This run uses the ASAP7 PDK with modified .lib files. The gates' delay, capacitance and power values were changed, so the results differ from those of the original ASAP7. The other PDK files (.lef, .gds, wire RC) are unchanged.

==> src/rtl/mem_stage.sv <==
`default_nettype none
// ============================================================================
//  Module   : mem_stage
//  Brief    : RV32IC MEM pipeline stage. Issues data-memory loads/stores over
//             a req/ack bus with wait states, aligns store lanes, extends load
//             data, and drives the WB-stage registers plus an upstream stall.
//  Revision : 1.0  initial release
// ============================================================================
module mem_stage #(
  parameter int unsigned TIMEOUT_CYCLES = 255
) (
  input  logic        i_clk,
  input  logic        i_reset,
  input  logic        i_valid,
  input  logic [31:0] i_pc,
  input  logic [31:0] i_alu_out,
  input  logic [31:0] i_store_data,
  input  logic [3:0]  i_mem_type,
  input  logic        i_mem_read,
  input  logic        i_mem_write,
  input  logic        i_reg_write,
  input  logic        i_mem_to_reg,
  input  logic [4:0]  i_rd,
  output logic        o_dmem_req,
  output logic        o_dmem_we,
  output logic [31:0] o_dmem_addr,
  output logic [3:0]  o_dmem_be,
  output logic [31:0] o_dmem_wdata,
  input  logic        i_dmem_ack,
  input  logic [31:0] i_dmem_rdata,
  output logic        o_stall,
  output logic        o_wb_valid,
  output logic        o_wb_reg_write,
  output logic [31:0] o_wb_pc,
  output logic [31:0] o_wb_data,
  output logic [4:0]  o_wb_rd,
  output logic        o_misaligned,
  output logic        o_timeout
);

  typedef enum logic [0:0] {
    S_IDLE = 1'b0,
    S_WAIT = 1'b1
  } state_t;

  localparam logic [3:0] c_MT_B  = 4'b0001;
  localparam logic [3:0] c_MT_H  = 4'b0011;
  localparam logic [3:0] c_MT_W  = 4'b1111;
  localparam logic [3:0] c_MT_BU = 4'b1000;
  localparam logic [3:0] c_MT_HU = 4'b1100;
  // Last counter value of a WAIT before the access is abandoned.
  localparam logic [7:0] c_TO_LAST = 8'(TIMEOUT_CYCLES - 1);

  state_t      r_state;
  logic [7:0]  r_cnt;
  logic        r_dmem_req;
  logic        r_dmem_we;
  logic [31:0] r_dmem_addr;
  logic [3:0]  r_dmem_be;
  logic [31:0] r_dmem_wdata;
  logic [3:0]  r_mem_type;
  logic [1:0]  r_off;
  logic [31:0] r_pc;
  logic [31:0] r_alu_out;
  logic [4:0]  r_rd;
  logic        r_reg_write;
  logic        r_mem_to_reg;
  logic        r_wb_valid;
  logic        r_wb_reg_write;
  logic [31:0] r_wb_pc;
  logic [31:0] r_wb_data;
  logic [4:0]  r_wb_rd;
  logic        r_misaligned;
  logic        r_timeout;

  logic        w_access;
  logic [1:0]  w_off;
  logic        w_is_b;
  logic        w_is_h;
  logic        w_is_w;
  logic        w_misaligned;
  logic [3:0]  w_be;
  logic [31:0] w_wdata;
  logic [7:0]  w_ld_byte;
  logic [15:0] w_ld_half;
  logic [31:0] w_load_data;
  logic        w_timeout_hit;

  // Decode the incoming access: size class, alignment, byte lanes, store data.
  // Encodings outside the five legal ones are rejected like 0000.
  always_comb begin
    w_access     = i_valid & (i_mem_read | i_mem_write);
    w_off        = i_alu_out[1:0];
    w_is_b       = (i_mem_type == c_MT_B) | (i_mem_type == c_MT_BU);
    w_is_h       = (i_mem_type == c_MT_H) | (i_mem_type == c_MT_HU);
    w_is_w       = (i_mem_type == c_MT_W);
    w_misaligned = ~(w_is_b | w_is_h | w_is_w)
                 | (w_is_h & w_off[0])
                 | (w_is_w & (w_off != 2'b00));
    w_be         = 4'b0000;
    w_wdata      = i_store_data;
    if (w_is_b) begin
      w_be    = 4'b0001 << w_off;
      w_wdata = {4{i_store_data[7:0]}};
    end else if (w_is_h) begin
      w_be    = 4'b0011 << w_off;
      w_wdata = {2{i_store_data[15:0]}};
    end else if (w_is_w) begin
      w_be    = 4'b1111;
      w_wdata = i_store_data;
    end
  end

  // Pick the addressed byte/half of the returned word and extend it.
  always_comb begin
    case (r_off)
      2'd0:    w_ld_byte = i_dmem_rdata[7:0];
      2'd1:    w_ld_byte = i_dmem_rdata[15:8];
      2'd2:    w_ld_byte = i_dmem_rdata[23:16];
      default: w_ld_byte = i_dmem_rdata[31:24];
    endcase
    w_ld_half = r_off[1] ? i_dmem_rdata[31:16] : i_dmem_rdata[15:0];
    case (r_mem_type)
      c_MT_B:  w_load_data = {{24{w_ld_byte[7]}}, w_ld_byte};
      c_MT_BU: w_load_data = {24'h0, w_ld_byte};
      c_MT_H:  w_load_data = {{16{w_ld_half[15]}}, w_ld_half};
      c_MT_HU: w_load_data = {16'h0, w_ld_half};
      default: w_load_data = i_dmem_rdata;
    endcase
  end

  // Timeout fires in the last allowed WAIT cycle when no ack arrives.
  always_comb begin
    w_timeout_hit = (r_state == S_WAIT) & ~i_dmem_ack & (r_cnt == c_TO_LAST);
    o_stall       = ((r_state == S_IDLE) & w_access & ~w_misaligned)
                  | ((r_state == S_WAIT) & ~i_dmem_ack & ~w_timeout_hit);
  end

  // Stage FSM: launch accesses, wait for ack/timeout, and load the WB registers.
  always_ff @(posedge i_clk) begin
    if (i_reset) begin
      r_state        <= S_IDLE;
      r_cnt          <= 8'd0;
      r_dmem_req     <= 1'b0;
      r_dmem_we      <= 1'b0;
      r_dmem_addr    <= 32'd0;
      r_dmem_be      <= 4'd0;
      r_dmem_wdata   <= 32'd0;
      r_mem_type     <= 4'd0;
      r_off          <= 2'd0;
      r_pc           <= 32'd0;
      r_alu_out      <= 32'd0;
      r_rd           <= 5'd0;
      r_reg_write    <= 1'b0;
      r_mem_to_reg   <= 1'b0;
      r_wb_valid     <= 1'b0;
      r_wb_reg_write <= 1'b0;
      r_wb_pc        <= 32'd0;
      r_wb_data      <= 32'd0;
      r_wb_rd        <= 5'd0;
      r_misaligned   <= 1'b0;
      r_timeout      <= 1'b0;
    end else begin
      // WB strobes and fault flags are single-cycle pulses.
      r_wb_valid     <= 1'b0;
      r_wb_reg_write <= 1'b0;
      r_misaligned   <= 1'b0;
      r_timeout      <= 1'b0;
      case (r_state)
        S_IDLE: begin
          if (w_access & ~w_misaligned) begin
            r_state      <= S_WAIT;
            r_cnt        <= 8'd0;
            r_dmem_req   <= 1'b1;
            r_dmem_we    <= i_mem_write;
            r_dmem_addr  <= {i_alu_out[31:2], 2'b00};
            r_dmem_be    <= w_be;
            r_dmem_wdata <= w_wdata;
            r_mem_type   <= i_mem_type;
            r_off        <= w_off;
            r_pc         <= i_pc;
            r_alu_out    <= i_alu_out;
            r_rd         <= i_rd;
            r_reg_write  <= i_reg_write;
            r_mem_to_reg <= i_mem_to_reg;
          end else if (w_access) begin
            r_wb_valid   <= 1'b1;
            r_misaligned <= 1'b1;
            r_wb_pc      <= i_pc;
            r_wb_data    <= i_alu_out;
            r_wb_rd      <= i_rd;
          end else begin
            r_wb_valid     <= i_valid;
            r_wb_reg_write <= i_reg_write & i_valid;
            r_wb_pc        <= i_pc;
            r_wb_data      <= i_alu_out;
            r_wb_rd        <= i_rd;
          end
        end
        S_WAIT: begin
          if (i_dmem_ack) begin
            r_state        <= S_IDLE;
            r_cnt          <= 8'd0;
            r_dmem_req     <= 1'b0;
            r_wb_valid     <= 1'b1;
            r_wb_reg_write <= r_reg_write & ~r_dmem_we;
            r_wb_pc        <= r_pc;
            r_wb_data      <= (r_mem_to_reg & ~r_dmem_we) ? w_load_data : r_alu_out;
            r_wb_rd        <= r_rd;
          end else if (w_timeout_hit) begin
            r_state    <= S_IDLE;
            r_cnt      <= 8'd0;
            r_dmem_req <= 1'b0;
            r_wb_valid <= 1'b1;
            r_timeout  <= 1'b1;
            r_wb_pc    <= r_pc;
            r_wb_data  <= r_alu_out;
            r_wb_rd    <= r_rd;
          end else begin
            r_cnt <= r_cnt + 8'd1;
          end
        end
        default: r_state <= S_IDLE;
      endcase
    end
  end

  assign o_dmem_req     = r_dmem_req;
  assign o_dmem_we      = r_dmem_we;
  assign o_dmem_addr    = r_dmem_addr;
  assign o_dmem_be      = r_dmem_be;
  assign o_dmem_wdata   = r_dmem_wdata;
  assign o_wb_valid     = r_wb_valid;
  assign o_wb_reg_write = r_wb_reg_write;
  assign o_wb_pc        = r_wb_pc;
  assign o_wb_data      = r_wb_data;
  assign o_wb_rd        = r_wb_rd;
  assign o_misaligned   = r_misaligned;
  assign o_timeout      = r_timeout;

endmodule
`default_nettype wire

==> config.mk <==
export PLATFORM = asap7
export DESIGN_NAME = mem_stage
export DESIGN_NICKNAME = d
export VERILOG_FILES = /design/src/rtl/mem_stage.sv
export SDC_FILE = /design/constraint.sdc
export NUM_CORES = 1
export LEC_CHECK = 0
export BUFFER_PORTS_ARGS = -buffer_cell BUFx2_ASAP7_75t_R
export CAP_MARGIN = 20
export CORE_UTILIZATION = 60
export CORNER = WC
export CTS_BUF_LIST = BUFx8_ASAP7_75t_R
export DETAILED_ROUTE_END_ITERATION = 8
export PLACE_DENSITY = 0.89
export SLEW_MARGIN = 20
export SYNTH_ARGS = -nofsm -noshare
export SYNTH_HDL_FRONTEND = slang
export SYNTH_SLANG_ARGS = --single-unit
export WC_NLDM_LIB_FILES = /design/modified/asap7sc7p5t_AO_RVT_SS_nldm_211120.lib /design/modified/asap7sc7p5t_INVBUF_RVT_SS_nldm_220122.lib /design/modified/asap7sc7p5t_OA_RVT_SS_nldm_211120.lib /design/modified/asap7sc7p5t_SIMPLE_RVT_SS_nldm_211120.lib /design/modified/asap7sc7p5t_SEQ_RVT_SS_nldm_220123.lib
==> constraint.sdc <==
# times in ps, capacitances in fF
create_clock -name i_clk -period 1170 [get_ports i_clk]
set_input_delay 58.5 -clock i_clk [delete_from_list [all_inputs] [get_ports i_clk]]
set_output_delay 58.5 -clock i_clk [all_outputs]
set_load 2 [all_outputs]
==> asap7_excerpts/config.mk <==
# Excerpt of asap7/config.mk
# The design's config.mk overrides what is set with ?=.
export DONT_USE_CELLS          = *x1p*_ASAP7* *xp*_ASAP7*
export DONT_USE_CELLS          += SDF* ICG*
export IO_PLACER_H             ?= M4
export IO_PLACER_V             ?= M5
export MIN_ROUTING_LAYER       ?= M2
export MIN_CLK_ROUTING_LAYER   ?= M4
export MAX_ROUTING_LAYER       ?= M7
==> asap7_excerpts/tech.lef <==
# Excerpt of asap7/lef/asap7_tech_1x_201209.lef
LAYER M1
  TYPE ROUTING ;
  DIRECTION VERTICAL ;
  PITCH 0.036 ;
  WIDTH 0.018 ;
END M1
LAYER M2
  TYPE ROUTING ;
  DIRECTION HORIZONTAL ;
  WIDTH 0.018 ;
  PITCH 0.045 0.036 ;
END M2
LAYER M3
  TYPE ROUTING ;
  DIRECTION VERTICAL ;
  PITCH 0.036 ;
  WIDTH 0.018 ;
END M3
LAYER M4
  TYPE ROUTING ;
  DIRECTION HORIZONTAL ;
  PITCH 0.048 ;
  WIDTH 0.024 ;
END M4
LAYER M5
  TYPE ROUTING ;
  DIRECTION VERTICAL ;
  PITCH 0.048 ;
  WIDTH 0.024 ;
END M5
LAYER M6
  TYPE ROUTING ;
  DIRECTION HORIZONTAL ;
  PITCH 0.064 ;
  WIDTH 0.032 ;
END M6
LAYER M7
  TYPE ROUTING ;
  DIRECTION VERTICAL ;
  PITCH 0.064 ;
  WIDTH 0.032 ;
  TYPE ROUTING ;
  DIRECTION VERTICAL ;
END M7
# Excerpt of asap7/lef/asap7sc7p5t_28_R_1x_220121a.lef
SITE asap7sc7p5t
  CLASS CORE ;
  SIZE 0.054 BY 0.270 ;
END asap7sc7p5t
==> asap7_excerpts/setRC.tcl <==
# Excerpt of asap7/setRC.tcl
# Resistance in kohm and capacitance in fF, per um of wire. Final timing uses extracted values instead.
set_layer_rc -layer M2 -resistance 4.62311E-02 -capacitance 1.84542E-01
set_layer_rc -layer M3 -resistance 3.63251E-02 -capacitance 1.53955E-01
set_layer_rc -layer M4 -resistance 2.03083E-02 -capacitance 1.89434E-01
set_layer_rc -layer M5 -resistance 1.93005E-02 -capacitance 1.71593E-01
set_layer_rc -layer M6 -resistance 1.18619E-02 -capacitance 1.76146E-01
set_layer_rc -layer M7 -resistance 1.25311E-02 -capacitance 1.47030E-01
set_wire_rc -signal -resistance 3.23151E-02 -capacitance 1.73323E-01
set_wire_rc -clock -resistance 5.13971E-02 -capacitance 1.44549E-01
==> asap7_excerpts/modified/cells.lib <==
/* Modified .lib (not the original ASAP7 values) */
/* An excerpt, not the whole library; the values are the modified ones that the flow read. It holds,
   for a selection of cell families, the type with the most instances after synthesis of run 1. Some
   cells of the worst setup path after layout of run 1 are included. Some of that path's arcs have
   their delay table, with only the index points near the path's slews and loads. The other tables
   are samples, cut to their first index points. All files have the units and conditions of the
   first. Other cells, attributes and tables are omitted. */
/* /design/modified/asap7sc7p5t_AO_RVT_SS_nldm_211120.lib (modified) */
library (asap7sc7p5t_AO_RVT_SS_nldm_211120) {
  delay_model : table_lookup;
  capacitive_load_unit (1,ff);
  leakage_power_unit : "1pW";
  time_unit : "1ps";
  voltage_unit : "1V";
  input_threshold_pct_fall : 50;
  input_threshold_pct_rise : 50;
  nom_voltage : 0.63;
  output_threshold_pct_fall : 50;
  output_threshold_pct_rise : 50;
  slew_lower_threshold_pct_fall : 10;
  slew_lower_threshold_pct_rise : 10;
  slew_upper_threshold_pct_fall : 90;
  slew_upper_threshold_pct_rise : 90;
  lu_table_template (delay_template_7x7_x1) {
    variable_1 : input_net_transition;
    variable_2 : total_output_net_capacitance;
  }
  cell (AO21x1_ASAP7_75t_R) {
    area : 0.08748;
    leakage_power () {
      value : 1595.57;
    }
    pin (Y) {
      direction : output;
      function : "(A1 * A2) + (B)";
      timing () {
        related_pin : "A1";
        timing_sense : positive_unate;
        timing_type : combinational;
        cell_rise (delay_template_7x7_x1) {
          index_1 ("5, 10");
          index_2 ("0.72, 1.44");
          values ( \
            "32.6254, 39.5679", \
            "34.295, 41.2416" \
          );
        }
      }
    }
    pin (A1) {
      direction : input;
      capacitance : 0.637987;
    }
    pin (A2) {
      direction : input;
      capacitance : 0.655032;
    }
    pin (B) {
      direction : input;
      capacitance : 0.656135;
    }
  }
}
/* /design/modified/asap7sc7p5t_INVBUF_RVT_SS_nldm_220122.lib (modified) */
library (asap7sc7p5t_INVBUF_RVT_SS_nldm_211120) {
  lu_table_template (delay_template_7x7_x1) {
    variable_1 : input_net_transition;
    variable_2 : total_output_net_capacitance;
  }
  power_lut_template (power_template_7x7_x1) {
    variable_1 : input_transition_time;
    variable_2 : total_output_net_capacitance;
  }
  cell (BUFx2_ASAP7_75t_R) {
    area : 0.0729;
    leakage_power () {
      value : 1621.87;
    }
    pin (Y) {
      direction : output;
      function : "A";
      timing () {
        related_pin : "A";
        timing_sense : positive_unate;
        timing_type : combinational;
        cell_fall (delay_template_7x7_x1) {
          index_1 ("40, 80, 160");
          index_2 ("1.44, 2.88");
          values ( \
            "54.3853, 60.7179", \
            "69.4771, 76.2294", \
            "89.2088, 96.6848" \
          );
        }
      }
      internal_power () {
        related_pin : "A";
        rise_power (power_template_7x7_x1) {
          index_1 ("5, 10, 20");
          index_2 ("1.44, 2.88");
          values ( \
            "0.0890071, 0.0930611", \
            "0.0877766, 0.0916949", \
            "0.0850694, 0.0883896" \
          );
        }
      }
    }
    pin (A) {
      direction : input;
      capacitance : 0.53689;
    }
  }
  cell (BUFx6f_ASAP7_75t_R) {
    area : 0.1458;
    pin (Y) {
      direction : output;
      function : "A";
      timing () {
        related_pin : "A";
        timing_sense : positive_unate;
        timing_type : combinational;
        cell_fall (delay_template_7x7_x1) {
          index_1 ("40, 80");
          index_2 ("23.04, 46.08");
          values ( \
            "74.3535, 100.253", \
            "89.2495, 115.164" \
          );
        }
      }
    }
    pin (A) {
      direction : input;
      capacitance : 1.18639;
    }
  }
  cell (INVx1_ASAP7_75t_R) {
    area : 0.04374;
    leakage_power () {
      value : 417.223;
    }
    pin (Y) {
      direction : output;
      function : "!A";
      timing () {
        related_pin : "A";
        timing_sense : negative_unate;
        timing_type : combinational;
        cell_rise (delay_template_7x7_x1) {
          index_1 ("5, 10, 20");
          index_2 ("0.72, 1.44");
          values ( \
            "9.14115, 13.4534", \
            "10.7691, 15.1111", \
            "13.9932, 18.4265" \
          );
        }
      }
    }
    pin (A) {
      direction : input;
      capacitance : 0.665581;
    }
  }
}
/* /design/modified/asap7sc7p5t_OA_RVT_SS_nldm_211120.lib (modified) */
library (asap7sc7p5t_OA_RVT_SS_nldm_211120) {
  lu_table_template (delay_template_7x7_x1) {
    variable_1 : input_net_transition;
    variable_2 : total_output_net_capacitance;
  }
  power_lut_template (power_template_7x7_x1) {
    variable_1 : input_transition_time;
    variable_2 : total_output_net_capacitance;
  }
  cell (OA211x2_ASAP7_75t_R) {
    area : 0.11664;
    leakage_power () {
      value : 2087.59;
    }
    pin (Y) {
      direction : output;
      function : "(A1 * B * C) + (A2 * B * C)";
      timing () {
        related_pin : "A1";
        timing_sense : positive_unate;
        timing_type : combinational;
        cell_rise (delay_template_7x7_x1) {
          index_1 ("5, 10");
          index_2 ("1.44, 2.88, 5.76");
          values ( \
            "38.9689, 45.6892, 56.9383", \
            "40.398, 47.1018, 58.3645" \
          );
        }
      }
      internal_power () {
        related_pin : "C";
        when : "(!A1 * A2 * B)";
        rise_power (power_template_7x7_x1) {
          index_1 ("5, 10, 20");
          index_2 ("1.44, 2.88");
          values ( \
            "0.109595, 0.112467", \
            "0.10908, 0.11196", \
            "0.108172, 0.111281" \
          );
        }
      }
    }
    pin (A1) {
      direction : input;
      capacitance : 0.570173;
    }
    pin (A2) {
      direction : input;
      capacitance : 0.606568;
    }
    pin (B) {
      direction : input;
      capacitance : 0.459827;
    }
    pin (C) {
      direction : input;
      capacitance : 0.472697;
    }
  }
}
/* /design/modified/asap7sc7p5t_SIMPLE_RVT_SS_nldm_211120.lib (modified) */
library (asap7sc7p5t_SIMPLE_RVT_SS_nldm_211120) {
  lu_table_template (delay_template_7x7_x1) {
    variable_1 : input_net_transition;
    variable_2 : total_output_net_capacitance;
  }
  cell (AND2x2_ASAP7_75t_R) {
    area : 0.08748;
    leakage_power () {
      value : 1535.75;
    }
    pin (Y) {
      direction : output;
      function : "(A * B)";
      timing () {
        related_pin : "A";
        timing_sense : positive_unate;
        timing_type : combinational;
        cell_rise (delay_template_7x7_x1) {
          index_1 ("5, 10");
          index_2 ("1.44, 2.88, 5.76");
          values ( \
            "26.6317, 31.9717, 41.3769", \
            "27.9737, 33.3111, 42.7229" \
          );
        }
      }
    }
    pin (A) {
      direction : input;
      capacitance : 0.55937;
    }
    pin (B) {
      direction : input;
      capacitance : 0.612985;
    }
  }
  cell (NAND2x1_ASAP7_75t_R) {
    area : 0.08748;
    leakage_power () {
      value : 713.93;
    }
    pin (Y) {
      direction : output;
      function : "(!A) + (!B)";
    }
    pin (A) {
      direction : input;
      capacitance : 1.15612;
    }
    pin (B) {
      direction : input;
      capacitance : 1.15556;
    }
  }
  cell (NAND2x2_ASAP7_75t_R) {
    area : 0.1458;
    pin (Y) {
      direction : output;
      function : "(!A) + (!B)";
      timing () {
        related_pin : "A";
        timing_sense : negative_unate;
        timing_type : combinational;
        cell_fall (delay_template_7x7_x1) {
          index_1 ("80, 160");
          index_2 ("1.44, 2.88, 5.76");
          values ( \
            "36.3086, 44.936, 59.1821", \
            "44.9933, 57.3316, 76.2652" \
          );
        }
      }
      timing () {
        related_pin : "B";
        timing_sense : negative_unate;
        timing_type : combinational;
        cell_rise (delay_template_7x7_x1) {
          index_1 ("40, 80");
          index_2 ("2.88, 5.76, 11.52");
          values ( \
            "46.7325, 62.386, 91.7504", \
            "62.4127, 83.4972, 115.459" \
          );
        }
      }
    }
    pin (A) {
      direction : input;
      capacitance : 2.23902;
    }
    pin (B) {
      direction : input;
      capacitance : 2.38869;
    }
  }
  cell (NOR2x1_ASAP7_75t_R) {
    area : 0.08748;
    leakage_power () {
      value : 1109.07;
    }
    pin (Y) {
      direction : output;
      function : "(!A * !B)";
      timing () {
        related_pin : "A";
        timing_sense : negative_unate;
        timing_type : combinational;
        cell_rise (delay_template_7x7_x1) {
          index_1 ("5, 10");
          index_2 ("0.72, 1.44, 2.88");
          values ( \
            "13.8053, 18.4089, 27.5156", \
            "15.421, 20.0588, 29.2029" \
          );
        }
      }
    }
    pin (A) {
      direction : input;
      capacitance : 1.28808;
    }
    pin (B) {
      direction : input;
      capacitance : 1.30925;
    }
  }
  cell (OR2x2_ASAP7_75t_R) {
    area : 0.08748;
    leakage_power () {
      value : 1537.39;
    }
    pin (Y) {
      direction : output;
      function : "(A) + (B)";
      timing () {
        related_pin : "A";
        timing_sense : positive_unate;
        timing_type : combinational;
        cell_fall (delay_template_7x7_x1) {
          index_1 ("80, 160, 320");
          index_2 ("1.44, 2.88");
          values ( \
            "50.5409, 55.8656", \
            "60.5521, 66.1201", \
            "73.3493, 79.5198" \
          );
        }
      }
    }
    pin (A) {
      direction : input;
      capacitance : 0.496686;
    }
    pin (B) {
      direction : input;
      capacitance : 0.511162;
    }
  }
  cell (TIELOx1_ASAP7_75t_R) {
    area : 0.04374;
    leakage_power () {
      value : 1.55519;
    }
    pin (L) {
      direction : output;
      function : "0";
    }
  }
  cell (XNOR2x2_ASAP7_75t_R) {
    area : 0.16038;
    leakage_power () {
      value : 2886.36;
    }
    pin (Y) {
      direction : output;
      function : "(A * B) + (!A * !B)";
      timing () {
        related_pin : "A";
        timing_sense : positive_unate;
        timing_type : combinational;
        when : "B";
        cell_rise (delay_template_7x7_x1) {
          index_1 ("5, 10");
          index_2 ("1.44, 2.88");
          values ( \
            "50.9169, 60.3137", \
            "53.03, 62.4301" \
          );
        }
      }
    }
    pin (A) {
      direction : input;
      capacitance : 0.99241;
    }
    pin (B) {
      direction : input;
      capacitance : 0.94467;
    }
  }
}
/* /design/modified/asap7sc7p5t_SEQ_RVT_SS_nldm_220123.lib (modified) */
library (asap7sc7p5t_SEQ_RVT_SS_nldm_220123) {
  lu_table_template (delay_template_7x7) {
    variable_1 : input_net_transition;
    variable_2 : total_output_net_capacitance;
  }
  power_lut_template (passive_power_template_7x1) {
    variable_1 : input_transition_time;
  }
  cell (DFFHQNx1_ASAP7_75t_R) {
    area : 0.2916;
    leakage_power () {
      value : 2707.49;
    }
    pin (QN) {
      direction : output;
      function : "IQN";
    }
    pin (CLK) {
      direction : input;
      capacitance : 0.56723;
      internal_power () {
        when : "(!D * !QN)";
        fall_power (passive_power_template_7x1) {
          index_1 ("5, 10, 20");
          values ( \
            "0.28432, 0.282995, 0.280414" \
          );
        }
      }
    }
    pin (D) {
      direction : input;
      capacitance : 0.666402;
    }
    ff (IQN,IQNN) {
      clocked_on : "CLK";
      next_state : "!D";
    }
  }
  cell (DFFHQNx3_ASAP7_75t_R) {
    area : 0.32076;
    pin (QN) {
      direction : output;
      function : "IQN";
      timing () {
        related_pin : "CLK";
        timing_sense : non_unate;
        timing_type : rising_edge;
        cell_fall (delay_template_7x7) {
          index_1 ("20, 40, 80, 160");
          index_2 ("23.04, 46.08");
          values ( \
            "226.272, 283.865", \
            "235.366, 292.959", \
            "249.326, 306.962", \
            "269.003, 326.652" \
          );
        }
      }
    }
    pin (CLK) {
      direction : input;
      capacitance : 0.568292;
    }
    pin (D) {
      direction : input;
      capacitance : 0.666801;
    }
    ff (IQN,IQNN) {
      clocked_on : "CLK";
      next_state : "!D";
    }
  }
}
(results with the modified .lib)
* After elaboration in Yosys (flattened, before gate mapping)
Cells that the tools add are included.
** Cells by class
- Add/subtract/negate cells :: 1
- Mux-type cells :: 43
- Bitwise gates (word level) :: 26
- Shifts and indexed selects :: 2
- Reduce and logical (&&, ||, !) cells :: 7
- Eq/ne operators :: 15
** Operator list (number)
- 32-bit two-way mux :: 9
- 32-bit one-hot mux with 2 select lines :: 2
- 32-bit one-hot mux with 4 select lines :: 1
- 8-bit two-way mux :: 3
- 8-bit one-hot mux with 3 select lines :: 1
- 4-bit == test (second input constant) :: 5
- 16-bit two-way mux :: 1
- 8-bit one-hot mux with 2 select lines :: 1
- 5-bit two-way mux :: 3
- 1-bit two-way mux :: 14
- 1-bit bitwise AND :: 12
- 4-bit two-way mux :: 3
- 5-bit one-hot mux with 2 select lines :: 1
- 8-bit by 1-bit adder with 8-bit output (second input constant) :: 1
- 4-bit by 1-bit == test with 1-bit output (second input constant) :: 2
- 4-bit by 2-bit == test with 1-bit output (second input constant) :: 2
- 8-bit == test (second input constant) :: 1
- 1-bit OR :: 8
- 1-bit one-hot mux with 2 select lines :: 4
- 1-bit NOT :: 6
- 2-bit AND reduction :: 3
- 3-bit OR reduction :: 2
- 1-bit by 2-bit << shifter with 4-bit output (first input constant) :: 1
- 2-bit by 2-bit << shifter with 4-bit output (first input constant) :: 1
- 7 further kinds :: 7
** Storage, ports and cells
- Flip-flop bits (word level) :: 227
- Logic and storage cells :: 115
- Output and inout bits :: 144

* Longest topological paths before layout
Gate-level depths: netlist of run 1.
- Depth in word-level cells :: 11
- Gate-level depth with buffers :: 10

* Worst setup path before layout of run 1
No wires, ideal clock.
- Path type :: reg-to-reg
- Start point :: register r_cnt[4]
- End point :: register r_wb_data[12] (netlist: o_wb_data[12])
- Path buffers :: 4
- Data required time :: 1131.0 ps
- Arrival time :: 631.8 ps
- Stages on the path, launching flop included :: 11
- Path slack :: 499.2 ps
- Cells stage by stage :: DFFHQNx1 -> BUFx3 -> OR4x1 -> OR5x1 -> BUFx3 -> NAND2x2 -> NAND2x2 -> BUFx6f -> BUFx12f -> AO21x1 -> AOI21x1
** Between the ends
- Word-level cells in the longest chain between the ends :: 4
** RTL lines
- start: declaration :: RTL line 55 : logic [7:0] r_cnt;
- start signal: assignment :: RTL line 220 : r_cnt <= r_cnt + 8'd1;
- 8-bit == test :: RTL line 134 : w_timeout_hit = (r_state == S_WAIT) & ~i_dmem_ack & (r_cnt == c_TO_LAST);
- 1-bit bitwise AND :: RTL line 134
- 3-bit by 2-bit != test with 1-bit output (no source line)
- 2-bit AND reduction (no source line)
- end signal: assignment :: RTL line 190 : r_wb_data <= i_alu_out;
- end signal: assignment :: RTL line 196 : r_wb_data <= i_alu_out;
- end signal: assignment :: RTL line 208 : r_wb_data <= (r_mem_to_reg & ~r_dmem_we) ? w_load_data : r_alu_out;
- end: declaration :: RTL line 71 : logic [31:0] r_wb_data;
No other way between the ends.
A chain may end at the register's enable or synchronous reset.

* Worst setup path in the final report of run 1
- Start point :: register r_state
- End point :: output o_stall
** Between the ends
- Word-level cells in the longest chain between the ends :: 5
** RTL lines
- start: declaration :: RTL line 54 : state_t r_state;
- start signal: assignment :: RTL line 142 : r_state <= S_IDLE;
- start signal: assignment :: RTL line 172 : r_state <= S_WAIT;
- start signal: assignment :: RTL line 202 : r_state <= S_IDLE;
- 1-bit bitwise AND :: RTL line 134, 136
- 1-bit bitwise AND :: RTL line 134
- 1-bit NOT :: RTL line 136 : | ((r_state == S_WAIT) & ~i_dmem_ack & ~w_timeout_hit);
- 1-bit bitwise AND :: RTL line 136
- 1-bit OR (*) :: RTL line 136
- end: declaration :: RTL line 31 : output logic o_stall,
Every way passes the cells marked *; elsewhere a longest branch is shown, timed or not.

* The excerpt's cells in the synthesized netlist of run 1
** Cells by type
- DFFHQNx1 :: number 195, area 56.862 um^2
- INVx1 :: number 171, area 7.480 um^2
- OA211x2 :: number 123, area 14.347 um^2
- BUFx2 :: number 117, area 8.529 um^2
- NAND2x1 :: number 94, area 8.223 um^2
- AO21x1 :: number 86, area 7.523 um^2
- OR2x2 :: number 50, area 4.374 um^2
- NOR2x1 :: number 44, area 3.849 um^2
- AND2x2 :: number 41, area 3.587 um^2
- BUFx6f :: number 5, area 0.729 um^2
- NAND2x2 :: number 2, area 0.292 um^2
- XNOR2x2 :: number 1, area 0.160 um^2
- TIELOx1 :: number 1, area 0.044 um^2
- types not in the excerpt (22) :: number 228, area 30.341 um^2
- all cells :: number 1158, area 146.339 um^2

* Slew, load and delay along the final worst setup path of run 1
Extracted parasitics: loads include the wires, and delays are computed at the effective capacitance, not at the whole load.
** Launch
- Path type :: reg-to-output
- Launch clock arrival :: 136.6 ps
** Arc by arc
- DFFHQNx3 :: arc CLK to QN, transitions rise to fall, input wire delay 0.0 ps, slew at the input 46.7 ps, fanout 29, load 27.89 fF, arc delay 245.3 ps, output arrival 381.9 ps
- OR2x2 :: arc A to Y, transitions fall to fall, input wire delay 0.8 ps, slew at the input 190.9 ps, fanout 1, load 0.49 fF, arc delay 59.3 ps, output arrival 442.0 ps
- OR5x1 :: arc C to Y, transitions fall to fall, input wire delay 0.0 ps, slew at the input 17.8 ps, fanout 4, load 5.22 fF, arc delay 99.4 ps, output arrival 541.4 ps
- NAND2x2 :: arc B to Y, transitions fall to rise, input wire delay 0.3 ps, slew at the input 72.6 ps, fanout 10, load 9.74 fF, arc delay 100.8 ps, output arrival 642.6 ps
- NAND2x2 :: arc A to Y, transitions rise to fall, input wire delay 1.4 ps, slew at the input 144.3 ps, fanout 2, load 1.98 fF, arc delay 47.6 ps, output arrival 691.5 ps
- BUFx6f :: arc A to Y, transitions fall to fall, input wire delay 0.1 ps, slew at the input 50.5 ps, fanout 21, load 27.66 fF, arc delay 78.1 ps, output arrival 769.7 ps
- BUFx16f :: arc A to Y, transitions fall to fall, input wire delay 12.5 ps, slew at the input 88.9 ps, fanout 18, load 24.61 fF, arc delay 81.2 ps, output arrival 863.4 ps
- BUFx2 :: arc A to Y, transitions fall to fall, input wire delay 9.1 ps, slew at the input 51.1 ps, fanout 1, load 2.26 fF, arc delay 62.1 ps, output arrival 934.7 ps
** End of the path
- Arrival time :: 934.9 ps
- Data required time :: 1111.5 ps
- Path slack :: 176.6 ps

(results with the modified .lib)
==> impl_results.rst, run 1 <==
.. list-table::
   :header-rows: 1

   * - Metric
     - Value
   * - Run status
     - complete, no violations
   * - Number of buffers added by the clock tree synthesis step
     - 17
   * - Cell with the most instances after synthesis
     - DFFHQNx1
   * - Clock insertion delay at the later pin of the skew report
     - 139 ps
   * - Proportion of synthesized flip-flops having asynchronous set or reset
     - 0%
   * - Clock tree sinks
     - 195
   * - Proportion of synthesized chip area in sequential cells
     - 38.9%
   * - Routed via count divided by cell count
     - 7.65
   * - Average wire per cell in the routed design
     - 2.30 µm
   * - Area of placed instances
     - 161 µm²
   * - Critical Path RT
     - 1112 ps
   * - Total power per unit cell area
     - 1640 nW/µm²
   * - Worst-path cell with the longest stage delay
     - DFFHQNx3
   * - Fin. max-slew vios
     - 0
   * - Final worst path period need
     - 993 ps
   * - Synth Warn #
     - 1
   * - Worst Skew
     - 11.1 ps
   * - Kind of end point of the critical path
     - output pin
   * - Height of the chip
     - 17.6 µm
   * - Critical Path AT
     - 935 ps
   * - Hold crit path type
     - primary input to flop
   * - Dominant delay contributor by cell family on the critical path
     - simple AND/OR/NAND/NOR gates
   * - Most used flip-flop cell after synthesis
     - DFFHQNx1
   * - Most frequent cell on the critical path
     - NAND2x2
   * - Pin slew with the least headroom to its limit
     - 248 ps
   * - Final design instance area without fill
     - 178 µm²
   * - Die width
     - 17.6 µm
   * - Total standard cell area after synthesis
     - 146 µm²
   * - Setup tns final
     - 0 ps
   * - List of most frequent post-synthesis cells
     - DFFHQNx1 (195), INVx1 (171), OA211x2 (123)
   * - Longest individual stage delay on the worst path
     - 245 ps
   * - Die area
     - 310 µm²
   * - 1st-iter DRT viols
     - 328
   * - CP bufs+invs
     - 3
   * - Cell count after synthesis
     - 1,158
   * - Maximum number of pins on one net before global-route repair
     - 119
   * - Cell accounting for the most synthesized area
     - DFFHQNx1
   * - RSZ-0062 raised after global routing
     - no
   * - VDD IR-drop max
     - 0.900 mV
   * - Clock transition at path regs
     - 50 ps
   * - Placer's final routability congestion estimate
     - 0.585
   * - Highest Clock Rate
     - 1010 MHz
   * - Number of search-and-repair iterations in the first detailed-routing pass
     - 4
   * - Critical path fanouts, max
     - 29
   * - Post-route antenna net violation count
     - 0
   * - Routed length on M4
     - 631 µm
   * - Sum of M3 wire segment lengths after detailed routing
     - 1.64 mm
   * - Root buffer cell
     - BUFx8
   * - Average footprint of a synthesized cell
     - 0.126 µm²
   * - Detailed-route wire length
     - 3.62 mm
   * - First-pass GRT wire length
     - 5.45 mm
   * - H-tree levels
     - 4
   * - Critical-path cell list
     - OR2x2, OR5x1, NAND2x2, NAND2x2, BUFx6f, BUFx16f, BUFx2
   * - Maximum Capacitance Violations
     - 0
   * - Class of the most critical setup path
     - flop to output pin
   * - Core box area
     - 239 µm²
   * - Number of hold violations in the final report
     - 0
   * - Worst max-slew margin expressed relative to the limit
     - 22.6%
   * - Distinct cells, synth
     - 35
   * - Part of the cycle the worst path needs
     - 84.9%
   * - Maximum root-to-sink buffer count
     - 2
   * - Signed area change from the synthesized netlist to the final layout
     - 21.8%
   * - IO Pins
     - 289
   * - Final setup violating endpoints
     - 0
   * - Cell row count
     - 57
   * - Post-detailed-route DRC marker count
     - 0
   * - DP Wirelength
     - 2.46 mm
   * - Clock tree from TritonCTS
     - done
   * - Worst Setup Start Kind
     - flop
   * - Number of storage elements in the synthesis netlist
     - 195
   * - Starting density of the core
     - 61.1%
   * - Via count
     - 12,000
   * - Area share of the largest cell type after synthesis
     - 38.9%
   * - Cell leakage power
     - 1900 nW
   * - Layout net count
     - 1,591
   * - Total global routing overflow
     - 0
   * - Total track usage
     - 13.6%
   * - Antenna diode count
     - 0
   * - Via count of the first global-routing pass
     - 10,900
   * - Share of layout cells above drive strength 1
     - 46.2%
   * - Synth area leaders
     - DFFHQNx1 (39%), OA211x2 (9.8%), BUFx2 (5.8%), NAND2x1 (5.6%), AO21x1 (5.1%)
   * - M2 routed wirelength after detailed routing
     - 1.14 mm
   * - Number of buffers inserted by port buffering
     - 286
## where the power goes
part / switching (W) / total [W] / internal (W)
sequential: 0.00000675 / 0.000112 / 0.000105
clock: 0.0000763 / 0.000109 / 0.0000322
combinational: 0.0000423 / 0.0000710 / 0.0000273
## area by class of cell
cell class	count	area [µm²]
clock buffers	17	2.97
clock inverters	15	3.70
fillers	1107	61.1
inverters	171	7.55
multi-input cells	657	71.5
flip-flops and latches	195	56.9
well taps	114	3.32
tie cells	2	0.0875
repair buffers	402	32.2
## per-stage QoR
step	total power, W	hold WS [ps]	setup slack (ps)	cells	utilization [%]
after floorplan	0.000164	73.0	499	1159	-
after global placement	0.000181	116	326	1437	67.4
after detailed placement	0.000182	118	313	1437	67.4
after CTS	0.000289	0.155	185	1542	72.5
after global routing	0.000300	0.377	161	1573	74.5
final	0.000292	7.63	177	1573	74.5
## cell families after synthesis
logic type	count (synthesis)	share of synthesized area (%)
AOI/OAI and AO/OA	388	32.3
xor gates and xnor gates	2	0.219
buffers and inverters	305	12.3
DFF	195	38.9
other	1	0.0299
and+or+nand+nor	267	16.3
## tightest hold or removal path: cells and delay by family
family	cells	cell delay, ps
compound gates	1	51
buf+inv	1	38
simple gates	1	36
## layout by cell type (no fill, tap or decap), drive strengths merged
| cell | count |
|---|---|
| AO211 | 1 |
| AO221 | 39 |
| BUF | 419 |
| OAI21 | 8 |
| CKINVDC | 10 |
| XOR2 | 1 |
| OA211 | 123 |
| AOI221 | 26 |
| AOI22 | 13 |
| AO33 | 1 |
| OR3 | 17 |
| NAND2 | 96 |
| TIELO | 2 |
| NAND3 | 1 |
| OR2 | 50 |
| AOI21 | 40 |
| AO22 | 40 |
| AO32 | 1 |
| OR4 | 7 |
| AO21 | 86 |
| DFFHQN | 195 |
| OR5 | 1 |
| AOI211 | 1 |
| AND2 | 41 |
| NOR2 | 44 |
| AND3 | 6 |
| INV | 176 |
| AND4 | 2 |
| XNOR2 | 1 |
| OA21 | 9 |
| NOR3 | 2 |
## metal layers
metal,track usage (%),vias up
M7,0,-
M1,-,4501
M2,30.3,6170
M4,6.19,206
M6,0,0
M5,5.21,2
M3,25.6,1152
## final timing paths
kind | start | to | slack [ps] | depth (start not counted)
max | r_state$_SDFF_PP0_ | o_stall | 177 | 7
min | i_store_data[6] | o_dmem_wdata[6]$_SDFFE_PP0P_ | 8 | 3
max reg2reg | r_state$_SDFF_PP0_ | o_wb_data[12]$_SDFFE_PP0P_ | 239 | 9
min reg2reg | o_wb_pc[17]$_SDFFE_PP0P_ | o_wb_pc[17]$_SDFFE_PP0P_ | 129 | 2
## timing repair
item                                   CTS  global route
setup buffers                            0             0
hold buffers                            73            17
gates resized for setup                  0             0
endpoints found under the hold margin   83            17
No activity file was read; power rests on OpenSTA's default activity.
==> run 2: changes to the inputs <==
--- a/config.mk
+++ b/config.mk
@@ -5,13 +5,14 @@
 export SDC_FILE = /design/constraint.sdc
 export NUM_CORES = 1
 export LEC_CHECK = 0
+export ABC_AREA = 1
 export BUFFER_PORTS_ARGS = -buffer_cell BUFx2_ASAP7_75t_R
 export CAP_MARGIN = 20
-export CORE_UTILIZATION = 60
+export CORE_UTILIZATION = 52
 export CORNER = WC
 export CTS_BUF_LIST = BUFx8_ASAP7_75t_R
 export DETAILED_ROUTE_END_ITERATION = 8
-export PLACE_DENSITY = 0.89
+export PLACE_DENSITY = 0.81
 export SLEW_MARGIN = 20
 export SYNTH_ARGS = -nofsm -noshare
 export SYNTH_HDL_FRONTEND = slang
==> constraint.sdc (replaced) <==
# times in ps, capacitances in fF
create_clock -name i_clk -period 860 [get_ports i_clk]
set_input_delay 43 -clock i_clk [delete_from_list [all_inputs] [get_ports i_clk]]
set_output_delay 43 -clock i_clk [all_outputs]
set_load 2 [all_outputs]
(results with the modified .lib)
==> run 2 against run 1 <==
Sequential cell count stayed put. Clock power increased by 42%. Non-clock buffer count is 122 higher. Synthesized cell count is 30% higher. Register-to-register slack got worse by 110 ps. Worst setup slack worse by 55 ps. Cell area rose by 18%. Count of clock-buffer cells in the layout unchanged. Via count grew 16%. Largest cell class unchanged. Core utilization decreased by 8.7 points. Final cell count up 31%. Critical endpoint unchanged.
==> impl_results.rst, run 2 <==
.. list-table::
   :header-rows: 1

   * - Metric
     - Value
   * - Run status
     - complete, no violations
   * - Root buffer cell
     - BUFx8
   * - Die area
     - 402 µm² (+29%)
   * - Critical Path RT
     - 817 ps (-294 ps)
   * - Hold crit path type
     - primary input to flop
   * - VDD IR-drop max
     - 1.00 mV (+11%)
   * - Critical path fanouts, max
     - 46 (+59%)
   * - Cell count after synthesis
     - 1,501 (+30%)
   * - Clock tree from TritonCTS
     - done
   * - Fill cell count
     - 1,587 (+43%)
   * - First-pass GRT wire length
     - 6.54 mm (+20%)
   * - Layout net count
     - 2,056 (+29%)
   * - List of most frequent post-synthesis cells
     - INVx1 (271), OAI21x1 (211), DFFHQNx1 (195)
   * - Longest individual stage delay on the worst path
     - 150 ps (-96 ps)
   * - RSZ-0062 raised after global routing
     - no
   * - Average wire per cell in the routed design
     - 2.01 µm (-13%)
   * - Via count of the first global-routing pass
     - 13,200 (+21%)
   * - Setup tns final
     - 0 ps (unchanged)
   * - Pin slew with the least headroom to its limit
     - 245 ps (-2.56 ps)
   * - Total power draw
     - 0.000440 W (+51%)
   * - Cell row count
     - 66 (+16%)
   * - Total power per unit cell area
     - 2090 nW/µm² (+27%)
   * - Hold Slack
     - 5.99 ps (-1.64 ps)
   * - Post-route antenna net violation count
     - 0 (unchanged)
   * - Worst Skew
     - 13.5 ps (+2.45 ps)
   * - IO Pins
     - 289 (unchanged)
   * - Synth Warn #
     - 1 (unchanged)
   * - Number of buffers inserted by port buffering
     - 286 (unchanged)
   * - Core box area
     - 320 µm² (+34%)
   * - Worst-path cell with the longest stage delay
     - DFFHQNx1
   * - DP Wirelength
     - 2.91 mm (+18%)
   * - Critical-path cell list
     - INVx1, NOR2x1, AND3x1, AND2x2, OAI21x1, AND2x4, BUFx2
   * - Maximum Capacitance Violations
     - 0 (unchanged)
   * - Share of layout cells above drive strength 1
     - 40.4% (-5.8 points)
   * - Via count
     - 14,000 (+16%)
   * - Synth area leaders
     - DFFHQNx1 (34%), OAI21x1 (15%), AOI21x1 (7.5%), INVx1 (7.0%), NOR2x1 (6.9%)
   * - Total global routing overflow
     - 0 (unchanged)
   * - Kind of end point of the critical path
     - output pin
   * - Most frequent cells in the layout
     - BUFx2 (497), INVx1 (267), OAI21x1 (211), DFFHQNx1 (193), NOR2x1 (134)
   * - Cell with the most instances after synthesis
     - INVx1
   * - Starting density of the core
     - 52.8% (-8.3 points)
   * - Layout Cells excl Fill
     - 2,056 (+31%)
   * - Maximum root-to-sink buffer count
     - 2 (unchanged)
   * - Proportion of synthesized flip-flops having asynchronous set or reset
     - 0% (unchanged)
   * - Number of storage elements in the synthesis netlist
     - 195 (unchanged)
   * - Detailed-route wire length
     - 4.13 mm (+14%)
   * - Sequential cell area
     - 56.9 µm² (about the same)
   * - Critical Path AT
     - 695 ps (-240 ps)
   * - Area share of the largest cell type after synthesis
     - 33.6% (-5.3 points)
   * - Cell accounting for the most synthesized area
     - DFFHQNx1
   * - Number of buffers added for setup after CTS
     - 0 (unchanged)
   * - Maximum number of pins on one net before global-route repair
     - 84 (-29%)
   * - Fin. max-slew vios
     - 0 (unchanged)
   * - Area of the multi-input gates
     - 89.9 µm² (+26%)
   * - Clock transition at path regs
     - 51 ps (about the same)
   * - Final Util
     - 65.8% (-8.7 points)
   * - Part of the cycle the worst path needs
     - 85.8%
   * - Most used flip-flop cell after synthesis
     - DFFHQNx1
   * - Most common cell after layout, fill and taps aside
     - BUFx2
   * - Worst max-slew margin expressed relative to the limit
     - 23.4% (+0.80 points)
   * - Post-detailed-route DRC marker count
     - 0 (unchanged)
   * - Clock insertion delay at the later pin of the skew report
     - 142 ps (+3 ps)
   * - Worst Setup Start Kind
     - flop
   * - Highest Clock Rate
     - 1360 MHz
   * - Cell leakage power
     - 2220 nW (+17%)
   * - Proportion of synthesized chip area in sequential cells
     - 33.6% (-5.3 points)
   * - Clock tree sinks
     - 195 (unchanged)
   * - Final setup violating endpoints
     - 0 (unchanged)
   * - Average footprint of a synthesized cell
     - 0.113 µm² (-11%)
   * - Number of hold violations in the final report
     - 0 (unchanged)
   * - Total standard cell area after synthesis
     - 169 µm² (+16%)
   * - Routed via count divided by cell count
     - 6.81 (-11%)
   * - Die width
     - 20.0 µm (+14%)
   * - Total track usage
     - 12.4% (-1.2 points)
   * - Number of buffers added by the clock tree synthesis step
     - 17 (unchanged)
   * - Post-CTS resize count
     - 0 (unchanged)
   * - Cell count after placement
     - 1,811 (+26%)
   * - Height of the chip
     - 20.0 µm (+14%)
   * - Distinct cells, synth
     - 28 (-20%)
   * - Placer's final routability congestion estimate
     - 0.605 (+3.3%)
   * - Class of the most critical setup path
     - flop to output pin
   * - 1st-iter DRT viols
     - 248 (-24%)
   * - Final worst path period need
     - 738 ps
   * - Signed area change from the synthesized netlist to the final layout
     - 24.6%
   * - Antenna diode count
     - 0 (unchanged)
   * - CTS hold repair buffers
     - 200 (+170%)
   * - Number of search-and-repair iterations in the first detailed-routing pass
     - 4 (unchanged)
   * - H-tree levels
     - 4 (unchanged)
## run 2: power breakdown
group	internal (W)	leakage, nW	total [W]	switching (W)
logic	0.0000469	1690	0.000132	0.0000830
clock network	0.0000455	70.9	0.000155	0.000110
registers	0.000144	455	0.000153	0.00000889
## run 2: cell type report
| type | instances | share of cell area (%) |
|---|---|---|
| Clock inverter | 15 | 1.79 |
| Tap cell | 132 | 1.83 |
| Multi-Input combinational cell | 898 | 42.6 |
| Clock buffer | 17 | 1.41 |
| Tie cell | 2 | 0.0415 |
| Inverter | 273 | 5.75 |
| Sequential cell | 195 | 27.0 |
| Timing Repair Buffer | 524 | 19.6 |
## run 2: logic make-up after synthesis
| kind of cell | Yosys count | synth area share (%) |
|---|---|---|
| xor gates and xnor gates | 1 | 0.0948 |
| buffers and inverters | 407 | 13.2 |
| DFF | 195 | 33.6 |
| other | 1 | 0.0259 |
| AOI/OAI and AO/OA | 519 | 33.3 |
| and+or+nand+nor | 378 | 19.7 |
## run 2: worst max-delay path: cells and delay by family, from the launching register on
kind	cells	cell delay (ps)
AO/OA/AOI/OAI	1	47
flip-flops	1	150
buffers and inverters	2	146
AND/OR/NAND/NOR	4	185
## run 2: through the flow
| stage | area (µm²) | worst slack [ps] |
|---|---|---|
| 3_3_place_gp | 186 | 165 |
| 2_1_floorplan | 169 | 246 |
| 6_report | 211 | 122 |
| 4_1_cts | 208 | 126 |
| 5_1_grt | 211 | 91.0 |
| 3_5_place_dp | 187 | 153 |
## run 2: layer usage
| layer | vias up | wire (µm) | track usage [%] |
|---|---|---|---|
| M6 | 0 | 0 | 0 |
| M4 | 168 | 499 | 4.40 |
| M5 | 0 | 163 | 3.41 |
| M2 | 7339 | 1470 | 27.8 |
| M7 | - | 0 | 0 |
| M1 | 5562 | - | - |
| M3 | 926 | 2000 | 24.9 |
## run 2: final timing paths
check                                  start                            end  slack, ps  depth (start not counted)
hold reg to reg   r_alu_out[12]$_SDFFE_PP0P_     r_alu_out[12]$_SDFFE_PP0P_        111                          1
setup reg to reg   r_alu_out[1]$_SDFFE_PP0P_     o_wb_data[27]$_SDFFE_PP0P_        129                          9
hold / removal              i_store_data[19]  o_dmem_wdata[19]$_SDFFE_PP0P_          6                          5
setup / recovery       r_cnt[0]$_SDFFE_PP0P_                        o_stall        122                          7
==> run 3: changes to the inputs <==
--- a/config.mk
+++ b/config.mk
@@ -8,11 +8,12 @@
 export ABC_AREA = 1
 export BUFFER_PORTS_ARGS = -buffer_cell BUFx2_ASAP7_75t_R
 export CAP_MARGIN = 20
-export CORE_UTILIZATION = 52
+export CORE_UTILIZATION = 62
 export CORNER = WC
 export CTS_BUF_LIST = BUFx8_ASAP7_75t_R
+export CTS_CLUSTER_SIZE = 16
 export DETAILED_ROUTE_END_ITERATION = 8
-export PLACE_DENSITY = 0.81
+export PLACE_DENSITY = 0.9
 export SLEW_MARGIN = 20
 export SYNTH_ARGS = -nofsm -noshare
 export SYNTH_HDL_FRONTEND = slang
==> constraint.sdc (replaced) <==
# times in ps, capacitances in fF
create_clock -name i_clk -period 900 [get_ports i_clk]
set_input_delay 45 -clock i_clk [delete_from_list [all_inputs] [get_ports i_clk]]
set_output_delay 45 -clock i_clk [all_outputs]
set_load 2 [all_outputs]
(results with the modified .lib)
==> run 3 against run 2 <==
Cell area decreased by 1.1%. Register-to-register slack improved by 17 ps. Worst setup slack worse by 3.6 ps. Wire length shrank 2.6%. Critical endpoint unchanged. Largest cell class unchanged. Largest power group unchanged.
==> impl_results.rst, run 3 (synthesis results as in run 2) <==
.. list-table::
   :header-rows: 1

   * - Metric
     - Value
   * - RSZ-0062 raised after global routing
     - no
   * - Startpoint of the worst hold path
     - i_dmem_rdata[15]
   * - VDD IR-drop max
     - 1.14 mV (+14%)
   * - Antenna diode count
     - 0 (unchanged)
   * - Height of the chip
     - 18.5 µm (-7.6%)
   * - Worst-case setup margin in the final layout
     - 118 ps (-3.58 ps)
   * - Cell row count
     - 60 (-9.1%)
   * - Number of hold violations in the final report
     - 0 (unchanged)
   * - Run status
     - complete, no violations
   * - Post-route antenna net violation count
     - 0 (unchanged)
   * - IO Pins
     - 289 (unchanged)
   * - Most frequent cells in the layout
     - BUFx2 (484), INVx1 (268), OAI21x1 (211), DFFHQNx1 (193), NOR2x1 (134)
   * - Post-detailed-route DRC marker count
     - 0 (unchanged)
   * - Final Util
     - 78.1% (+12 points)
   * - Number of buffers inserted by port buffering
     - 286 (unchanged)
   * - Share of layout cells above drive strength 1
     - 39.7% (-0.77 points)
   * - Clock tree from TritonCTS
     - done
   * - Clock transition at path regs
     - 49 ps (-2 ps)
   * - Die width
     - 18.5 µm (-7.6%)
   * - Via count of the first global-routing pass
     - 13,300 (+1.2%)
   * - Root buffer cell
     - BUFx8
   * - Average wire per cell in the routed design
     - 1.99 µm (-0.95%)
   * - Fill cell count
     - 1,236 (-22%)
   * - Maximum number of pins on one net before global-route repair
     - 114 (+36%)
   * - Cell count after placement
     - 1,790 (-1.2%)
   * - Cell leakage power
     - 2190 nW (-1.2%)
   * - Final setup violating endpoints
     - 0 (unchanged)
   * - Total global routing overflow
     - 0 (unchanged)
   * - Worst max-slew margin expressed relative to the limit
     - 22.5% (-0.86 points)
   * - Most common cell after layout, fill and taps aside
     - BUFx2
   * - 1st-iter DRT viols
     - 258 (+4.0%)
   * - Launching point of the worst reg2reg path
     - r_state$_SDFF_PP0_
   * - Hold crit path type
     - primary input to flop
   * - Highest Clock Rate
     - 1280 MHz
   * - Placer's final routability congestion estimate
     - 0.582 (-3.7%)
   * - Number of search-and-repair iterations in the first detailed-routing pass
     - 4 (unchanged)
   * - Signed area change from the synthesized netlist to the final layout
     - 23.2%
   * - Setup tns final
     - 0 ps (unchanged)
   * - Part of the cycle the worst path needs
     - 86.8%
   * - Worst Skew
     - 11.8 ps (-1.70 ps)
   * - Total power per unit cell area
     - 2010 nW/µm² (-3.6%)
   * - Via count
     - 14,000 (+0.16%)
   * - Clock insertion delay at the later pin of the skew report
     - 140 ps (-2 ps)
   * - Number of buffers added by the clock tree synthesis step
     - 17 (unchanged)
   * - Pin slew with the least headroom to its limit
     - 248 ps (+2.76 ps)
   * - Maximum Capacitance Violations
     - 0 (unchanged)
   * - First element of the critical path
     - r_state$_SDFF_PP0_
   * - Die area
     - 343 µm² (-15%)
   * - Hold Slack
     - 3.73 ps (-2.26 ps)
   * - Routed via count divided by cell count
     - 6.94 (+1.9%)
   * - Starting density of the core
     - 63.4% (+11 points)
   * - First-pass GRT wire length
     - 6.33 mm (-3.1%)
   * - Kind of end point of the critical path
     - output pin
   * - Total track usage
     - 13.9% (+1.5 points)
   * - Worst Setup Start Kind
     - flop
   * - Layout Cells excl Fill
     - 2,021 (-1.7%)
   * - Critical Path RT
     - 855 ps (+38 ps)
   * - Maximum root-to-sink buffer count
     - 2 (unchanged)
   * - Layout net count
     - 2,033 (-1.1%)
   * - Class of the most critical setup path
     - flop to output pin
   * - Critical path fanouts, max
     - 46 (unchanged)
   * - Detailed-route wire length
     - 4.02 mm (-2.6%)
   * - Fin. max-slew vios
     - 0 (unchanged)
   * - DP Wirelength
     - 2.73 mm (-6.2%)
   * - Number of buffers added for setup after CTS
     - 0 (unchanged)
   * - Core box area
     - 267 µm² (-17%)
   * - Clock tree sinks
     - 195 (unchanged)
   * - Final worst path period need
     - 782 ps
   * - Worst setup slack before clock tree synthesis
     - 191 ps (+38.0 ps)
   * - Critical Path AT
     - 737 ps (+42 ps)
   * - H-tree levels
     - 4 (unchanged)
-- run 3: what timing repair did --
action,CTS,global route
setup endpoints to repair,0,0
hold endpoints to repair,131,1
resized for setup,0,0
hold buffers,192,1
-- run 3: per-layer routing --
metal  GRT usage (%)  wire, µm  up-vias
M1                 -         -     5516
M2              29.8      1310     7236
M3              29.2      2020     1056
M4              4.76       515      204
M5              3.96       175        3
M6                 0         0        3
M7             0.165         5        -
-- run 3: worst paths after layout --
| check | endpoint | slack, ps | cells after the start |
|---|---|---|---|
| worst max-delay path | o_stall | 118 | 4 |
| worst min register to register | o_wb_data[7]$_SDFFE_PP0P_ | 102 | 1 |
| worst min-delay path | o_wb_data[15]$_SDFFE_PP0P_ | 4 | 6 |
| worst max register to register | o_wb_data[3]$_SDFFE_PP0P_ | 146 | 6 |
-- run 3: per-stage QoR --
| stage | total power, W | instance area, µm² |
|---|---|---|
| after floorplan | 0.000239 | 169 |
| after global placement | 0.000264 | 186 |
| after detailed placement | 0.000266 | 186 |
| after CTS | 0.000417 | 206 |
| after global routing | 0.000432 | 208 |
| final | 0.000419 | 208 |
-- run 3: power by group --
group / switching, W / total [W] / internal (W)
clock network: 0.000104 / 0.000148 / 0.0000436
registers: 0.00000855 / 0.000146 / 0.000137
logic: 0.0000790 / 0.000125 / 0.0000446
total: 0.000192 / 0.000419 / 0.000226
-- run 3: final cells by class --
| cell class | count | area [µm²] | area share [%] |
|---|---|---|---|
| well taps | 120 | 3.50 | 1.68 |
| multi-input cells | 898 | 89.9 | 43.1 |
| clock inverters | 15 | 3.54 | 1.70 |
| tie cells | 2 | 0.0875 | 0.0420 |
| repair buffers | 501 | 39.5 | 18.9 |
| inverters | 273 | 12.1 | 5.81 |
| flip-flops and latches | 195 | 56.9 | 27.3 |
| clock buffers | 17 | 2.97 | 1.43 |
-- run 3: critical path: stages (launching register included) --
cell	delay, ps
DFFHQNx3	149
BUFx2	147
OAI21x1	107
AND2x4	87
BUFx2	88
